File: src/rtl/shapool_spi_daisy.sv
// shapool_spi_daisy: oversampled SPI mode-0 slave shift unit with parallel result load for daisy chaining
// Ports:
//   clk_in, reset_in          system clock, synchronous active-high reset
//   sck_in, sdi_in, cs_n_in   asynchronous SPI pins
//   sdo_out                   serial data to the next device in the chain
//   load_data_in              word captured at frame start and shifted out first
//   data_out                  last DATA_WIDTH bits of the latest complete frame
//   data_valid_out            one-cycle pulse when data_out updates
//   frame_error_out           one-cycle pulse when a frame ends short
//   busy_out                  high while a frame is being received
module shapool_spi_daisy #(
    parameter int DATA_WIDTH  = 64,
    parameter int SYNC_STAGES = 2
) (
    input  logic                  clk_in,
    input  logic                  reset_in,
    input  logic                  sck_in,
    input  logic                  sdi_in,
    input  logic                  cs_n_in,
    output logic                  sdo_out,
    input  logic [DATA_WIDTH-1:0] load_data_in,
    output logic [DATA_WIDTH-1:0] data_out,
    output logic                  data_valid_out,
    output logic                  frame_error_out,
    output logic                  busy_out
);
    localparam int CW = $clog2(DATA_WIDTH + 1);
    localparam logic [CW-1:0] FULL = CW'(DATA_WIDTH);

    typedef enum logic [1:0] {WAIT_IDLE, IDLE, ACTIVE} state_t;

    state_t                state, state_next;
    logic [SYNC_STAGES-1:0] sck_sync, sdi_sync_r, cs_sync;
    logic                  sck_h, cs_h;
    // Fills with ones after reset so WAIT_IDLE only trusts cs_n once the
    // synchroniser holds real pin samples instead of its reset value.
    logic [SYNC_STAGES:0]  flush;
    logic [DATA_WIDTH-1:0] sr;
    logic [CW-1:0]         count;
    logic                  sck_s, sdi_sync, cs_n_s;
    logic                  sck_rise, sck_fall, cs_fall, cs_rise;
    logic                  load, shift, drive, valid, err;

    assign sck_s    = sck_sync[SYNC_STAGES-1];
    assign sdi_sync = sdi_sync_r[SYNC_STAGES-1];
    assign cs_n_s   = cs_sync[SYNC_STAGES-1];
    assign sck_rise = sck_s & ~sck_h;
    assign sck_fall = ~sck_s & sck_h;
    assign cs_fall  = ~cs_n_s & cs_h;
    assign cs_rise  = cs_n_s & ~cs_h;
    assign busy_out = (state == ACTIVE);

    always_ff @(posedge clk_in) begin
        if (reset_in) begin
            sck_sync   <= '0;
            sdi_sync_r <= '0;
            cs_sync    <= '1;
            sck_h      <= 1'b0;
            cs_h       <= 1'b1;
            flush      <= '0;
        end else begin
            sck_sync   <= {sck_sync[SYNC_STAGES-2:0], sck_in};
            sdi_sync_r <= {sdi_sync_r[SYNC_STAGES-2:0], sdi_in};
            cs_sync    <= {cs_sync[SYNC_STAGES-2:0], cs_n_in};
            sck_h      <= sck_s;
            cs_h       <= cs_n_s;
            flush      <= {flush[SYNC_STAGES-1:0], 1'b1};
        end
    end

    always_comb begin
        state_next = state;
        load       = 1'b0;
        shift      = 1'b0;
        drive      = 1'b0;
        valid      = 1'b0;
        err        = 1'b0;
        case (state)
            WAIT_IDLE: state_next = (flush[SYNC_STAGES] && cs_n_s) ? IDLE : WAIT_IDLE;
            IDLE: begin
                load       = cs_fall;
                state_next = cs_fall ? ACTIVE : IDLE;
            end
            ACTIVE: begin
                // cs edge takes priority over any coincident sck edge
                state_next = cs_rise ? IDLE : ACTIVE;
                valid      = cs_rise && (count == FULL);
                err        = cs_rise && (count != '0) && (count != FULL);
                shift      = !cs_rise && sck_rise;
                drive      = !cs_rise && sck_fall;
            end
            default: state_next = WAIT_IDLE;
        endcase
    end

    always_ff @(posedge clk_in) begin
        if (reset_in) begin
            state           <= WAIT_IDLE;
            sr              <= '0;
            count           <= '0;
            sdo_out         <= 1'b0;
            data_out        <= '0;
            data_valid_out  <= 1'b0;
            frame_error_out <= 1'b0;
        end else begin
            state           <= state_next;
            data_valid_out  <= valid;
            frame_error_out <= err;
            if (load) begin
                sr      <= load_data_in;
                sdo_out <= load_data_in[DATA_WIDTH-1];
                count   <= '0;
            end
            if (shift) begin
                sr    <= {sr[DATA_WIDTH-2:0], sdi_sync};
                count <= count + CW'(count != FULL);
            end
            if (drive) sdo_out <= sr[DATA_WIDTH-1];
            if (valid) data_out <= sr;
        end
    end
endmodule

File: config.mk
export PLATFORM = ihp-sg13g2
export DESIGN_NAME = shapool_spi_daisy
export DESIGN_NICKNAME = d
export VERILOG_FILES = /design/src/rtl/shapool_spi_daisy.sv
export SDC_FILE = /design/constraint.sdc
export NUM_CORES = 1
export LEC_CHECK = 0
export BUFFER_PORTS_ARGS = -buffer_cell sg13g2_buf_2
export CORE_MARGIN = 24
export CORE_UTILIZATION = 40
export DETAILED_ROUTE_END_ITERATION = 16
export GPL_TIMING_DRIVEN = 1
export PLACE_DENSITY = 0.64
export SKIP_CTS_REPAIR_TIMING = 1
export SLEW_MARGIN = 40
export SYNTH_ARGS = -nofsm -noshare
export SYNTH_HDL_FRONTEND = slang
export SYNTH_SLANG_ARGS = --single-unit
File: constraint.sdc
create_clock -name clk_in -period 1.15 [get_ports clk_in]
set_input_delay 0.23 -clock clk_in [delete_from_list [all_inputs] [get_ports clk_in]]
set_output_delay 0.23 -clock clk_in [all_outputs]
set_load 0.01 [all_outputs]
### Yosys cells after proc, flatten, opt, wreduce, memory -nomap -nowiden

Index checks and enable logic that the tools add are counted.

* register bits: 151
* input bits: 69
* output and inout port bits: 68
* word-level logic and storage cells: 55

* $add $sub $neg: 1
* equal/unequal tests: 4
* muxes and demuxes: 15
* bitwise logic cells: 9
* reductions and logical operators: 12

Operators with widths (number)
* $mux W64: 2
* $mux W7: 2
* $mux W1: 8
* $add A7 B1 Y7: 1
* $eq A7 B7 Y1 const B: 1
* $ne A7 B7 Y1 const B: 1
* $reduce_bool A7 Y1: 1
* $logic_and A1 B1 Y1: 6
* $pmux W2 S3: 1
* $not A1 Y1: 5
* $and A1 B1 Y1: 4
* $mux W2: 2
* $reduce_bool A2 Y1: 2
* $eq A2 B1 Y1 const B: 1
* $eq A2 B2 Y1 const B: 1
* $logic_not A2 Y1: 1
* $reduce_or A2 Y1: 1
* $logic_not A1 Y1: 1

### Logic depth before layout (Yosys ltp)

* word-level depth: 6
* depth in mapped cells: 8
* mapped depth without buffers: 5

### Least setup slack after synthesis

OpenSTA, ideal clock, no wires.

* kind: flip-flop to flip-flop
* start: reg count[0]
* end: reg data_out[10]
* library setup time: 0.122 ns
* arrival time: 0.961 ns
* data required time: 1.028 ns
* slack: 0.067 ns
* stages on the path, launching flop included: 9
* buffers on the path: 4
* period minus slack after synthesis: 1.083 ns
* path through: dfrbpq_1 > buf_4 > nor4_2 > nand3_1 > buf_4 > nor2_2 > buf_8 > buf_16 > mux2_1

* cells in the longest elaborated chain, start to end: 3

RTL lines
* start, declared: line 39 `logic [CW-1:0] count;`
* start signal, assigned: line 116 `count <= count + CW'(count != FULL);`
* $eq A7 B7 Y1: line 87 `valid = cs_rise && (count == FULL);`
* $logic_and A1 B1 Y1: line 87
* $mux W1: line 78 `case (state)`
* end signal, assigned: line 119 `if (valid) data_out <= sr;`
* end, declared: line 22 `output logic [DATA_WIDTH-1:0] data_out,`

Every way passes these cells.
A chain may end at the register's enable or synchronous reset.

### Worst setup path after layout

* start: reg state[0]
* end: out busy_out

* cells in the longest elaborated chain, start to end: 1

RTL lines
* start, declared: line 32 `state_t state, state_next;`
* start signal, assigned: line 106 `state <= state_next;`
* $eq A2 B2 Y1: line 51 `assign busy_out = (state == ACTIVE);`
* end, declared: line 25 `output logic busy_out`

Every way passes these cells.

==> impl.org <==
** Outcome
- Status :: finished, violations left
- The final reports fail on fanout limit.

** Route
- In the routed design, unresolved DRC markers number 0.
- In this run, the number of DRC markers left after iteration 0 of detailed routing was 261.
- Aggregate routed wire length :: slightly below 30000 um
- Via total after detailed routing :: 6339
- In the routed layout, each cell is associated on average with a via count of 5.313.
- Average wire per standard cell :: 24.15 um
- Before antenna repair, the detailed router went through 4 iterations.
- In this run the remaining antenna-violating nets after routing total 0.

** Synth
- After technology mapping, the gate count stands at between 700 and 800.
- Of the total synthesized cell area, the portion taken by AND, OR, NAND and NOR gates is 0.1485.
- Fraction of post-synthesis cell area in the top cell type by area :: 0.5556
- The cell area that synthesis handed to floorplanning was 13310 um2.
- After synthesis, the largest family of logic cells by area is compound AO/OA/AOI/OAI gates.
- Syn_area_per_cell :: around 18 um2
- Area share of xor/xnor cells in the synthesized design :: 0.001090
- Post-synth top area cell :: sg13g2_dfrbpq_1
- Mux contribution to synthesized area :: 0.03816
- Share of the synthesized area in compound gates (AO/OA/AOI/OAI) :: 0.1814
- Most area-consuming cells after synthesis :: sg13g2_dfrbpq_1, sg13g2_a21oi_1, sg13g2_o21ai_1
- Yosys reg bits :: 151
- Cell variety after synth :: 32
- Of the synthesized area, sequential elements account for 0.5556.
- Yosys warning count :: 1

** Power
- Static leakage power :: a little under 1000 nW
- Total power consumption of the routed design :: 13.50 mW
- For this design the ratio of total power to cell area is approximately 720 nW/um2.
- Maximum resistive drop on vdd :: between 40000 and 50000 uV

** Worst setup path
- Sum of buffers and inverters on the critical path :: 3
- Worst R2R Setup Slack :: 0.03 ns
- Cells traversed along the worst timing path :: nand2b_2, inv_2, buf_8, buf_8
- Maximum cell stage delay along the critical path :: 0.18 ns
- Crit path DAT :: 0.90 ns
- In this run the worst path has a maximum fanout of 4.
- The startpoint identified for the worst register-to-register timing path is count[1]$_SDFFE_PP0P_.
- Most Frequent Cell on Critical Path :: sg13g2_buf_8
- Setup Crit Path Kind :: flop to output pin
- At the worst endpoint, the required time is about 0.92 ns.
- The cell family contributing the most delay on the critical path is buffers and inverters.
- On the critical path, the stage with the largest delay is an instance of sg13g2_dfrbpq_2.
- In this run the number of cells on the critical path is 4.
- The worst setup path is captured at an output pin.
- The worst register-to-register path ends at data_out[10]$_SDFFE_PP0P_.
- Critical path startpoint category :: flop
- The worst register-to-register path has a depth of 7.

** CTS
- Clock latency on the worst-skew pair, taken at its later pin, is around 0.37 ns.
- Counting the buffers created by CTS gives 49.
- # H-tree levels :: 5
- Clock tree synthesis found a total of ~150 sinks.
- Reg clk slew, reported paths :: about 0.03 ns
- Maximum root-to-sink buffer count :: 3
- The cell sitting at the root of the clock tree is a sg13g2_buf_8.
- TritonCTS built the clock tree.

** Timing
- Pins over their fanout limit :: 1
- In the finished design, the share of the clock period the worst path needs comes to 0.9826.
- Worst-Margin Slew :: 0.2138 ns
- Fin Setup TNS :: 0 ns
- For this run, the top clock speed supported by timing is 885.0 MHz.
- Max transition margin :: 0.9147
- Setup skew after layout :: 0.01337 ns
- Setup slack closes at 0.02004 ns.
- Setup repair after global routing could not meet its margin everywhere.
- Final number of max-transition violations :: 0
- Setup Viol. Count Final :: 0
- The final-report hold violation count is 0.
- Hold timing on the final database bottoms out at a slack of roughly 0.032 ns.
- The worst path in the final design needs a cycle of 1.130 ns, including I/O delays and setup.

** Worst hold path
- The path with the worst hold slack has its endpoint at sr[24]$_SDFFE_PP0P_.
- Hold Path Stages :: 3
- Launch point of the worst hold path :: load_data_in[24]
- The worst hold path belongs to the class input port to flop.

** Die
- The floorplan step defined a core boundary enclosing roughly 32000 um2.
- Measured along the y axis, the die boundary spans around 230 um.
- Floorplan die area :: 53100 um2
- Top-Level Pins :: 137
- Tap cell count :: 0
- Std-Cell Rows :: 47
- For this configuration, the core starts out at a cell density of 0.4109.
- From left edge to right edge, the die measures 230.4 um.

** Place
- Detailed placement finished with a half-perimeter wire length of 21830 um.
- In this run the cell area measured after placement is 16380 um2.
- The count of buffers added on input and output ports is 136.
- Placed cell count :: 1108
- At the end of routability-driven placement, the weighted congestion stood at 0.5422.
- Worst slack after detailed placement :: -0.1270 ns

** Layout
- Fin cells :: 1193
- Final core utilization :: 0.5760
- In the final layout, the share of cells above drive strength 1 is 0.2448.
- After routing the design area is 18670 um2.
- Inserted Diodes :: 0
- The filler cells instantiated in the layout total 1764.
- At the end of the flow, the number of nets in the layout was 1255.
- From synthesis to final layout, the design area changed by 40.20%.

** Global routing
- Aggregate global-route resource usage :: 0.06981
- The first global-routing pass estimated 43140 um of wire.
- Metal3 track demand over resource :: 0.1240
- The number of antenna violations at the first check in global routing was 0.
- Pin count of the biggest net entering global routing :: 17
- Metal2 usage :: 0.1575
- The number of global-route vias before repair is approximately 6.6k.
- Aggregate global routing overflow :: 0
- For this run, global-route usage on Metal4 was measured as 0.0007262.
- In this run the most used layer during global routing was Metal2.

** Flow run
- The tool flagged a number of max-cap violations equal to 0.
## sequential cells by signal (all words and copies together) (netlist names), 2 cells and up
name and flops:
sdi_sync_r 2, cs_sync 2, data_out 64, flush 3, sck_sync 2, state 2
sr 64, count 7
## placed cells by master (no fill, tap or decap), drive strengths merged, types with 4 or more instances in the layout
cell type,synthesis,routed
a221oi,37,37
and2,4,4
inv,44,53
nand3,8,8
nor3,5,5
tiehi,1,151
or3,39,39
nor2,6,6
nor2b,65,65
a21oi,138,138
mux2,28,28
nand4,4,4
buf,74,339
dfrbpq,151,151
nand2,66,66
o21ai,69,69
dlygate4sd3,0,16
## final cells by class
cell class | count | area, um2 | area share
Clock buffer | 49 | 1504 | 0.08058
Timing Repair Buffer | 306 | 3406 | 0.1824
Clock inverter | 9 | 48.99 | 0.002624
Multi-Input combinational cell | 483 | 4962 | 0.2658
Sequential cell | 151 | 7408 | 0.3969
Inverter | 44 | 241.3 | 0.01293
Tie cell | 151 | 1096 | 0.05871
## worst max-delay path by stage
stage	startpoint	to	slack (ns)
3_3_place_gp	state[0]$_SDFF_PP0_	sr[6]$_SDFFE_PP0P_	-0.07
2_1_floorplan	count[0]$_SDFFE_PP0P_	data_out[10]$_SDFFE_PP0P_	0.07
5_1_grt	sck_h$_SDFF_PP0_	sr[57]$_SDFFE_PP0P_	-0.06
4_1_cts	state[0]$_SDFF_PP0_	sr[27]$_SDFFE_PP0P_	-0.14
6_report	state[0]$_SDFF_PP0_	busy_out	0.02
3_5_place_dp	state[0]$_SDFF_PP0_	sr[27]$_SDFFE_PP0P_	-0.13
## worst reg2reg max path: stages (launching register included)
cell	delay, ns
sg13g2_dfrbpq_1	0.18
sg13g2_nor4_2	0.16
sg13g2_nand3_1	0.12
sg13g2_buf_4	0.11
sg13g2_nor2_2	0.06
sg13g2_buf_8	0.10
sg13g2_buf_2	0.11
sg13g2_mux2_1	0.16
## cells by family after synthesis
group | after synthesis
buffers and inverters | 118
AND/OR/NAND/NOR | 210
other | 1
flip-flops | 151
AO/OA/AOI/OAI | 244
multiplexers | 28
XOR/XNOR | 1
## power by group
part	switching [mW]	internal (mW)
registers	0.0130	7.15
clock network	1.82	4.14
logic	0.193	0.175
total	2.03	11.5
## cells in the mapped netlist
cell	count
sg13g2_buf_4	6
sg13g2_inv_2	1
sg13g2_mux2_1	28
sg13g2_o21ai_1	69
sg13g2_inv_1	43
sg13g2_nand2b_1	2
sg13g2_buf_2	26
sg13g2_and2_1	4
sg13g2_nor2_1	5
sg13g2_and3_1	3
sg13g2_a221oi_1	37
sg13g2_or4_1	1
sg13g2_a21oi_1	138
sg13g2_nor4_1	1
sg13g2_nand2b_2	1
sg13g2_nor2b_1	62
sg13g2_nor3_1	5
sg13g2_nand3b_1	1
sg13g2_xnor2_1	1
sg13g2_buf_8	3
sg13g2_tiehi	1
sg13g2_nand4_1	4
sg13g2_nor4_2	1
sg13g2_buf_1	37
sg13g2_nor2_2	1
sg13g2_dfrbpq_1	151
sg13g2_nor2b_2	3
sg13g2_nand3_1	8
sg13g2_or3_1	39
sg13g2_or2_1	3
sg13g2_buf_16	2
sg13g2_nand2_1	66
## layer usage
layer,vias up,wire length [um],part of all wire
Metal1,3463,-,-
Metal2,2784,14290,0.50
Metal3,92,14020,0.49
Metal4,0,492,0.017
Metal5,-,0,0
Power figures use the tool's default switching activity.
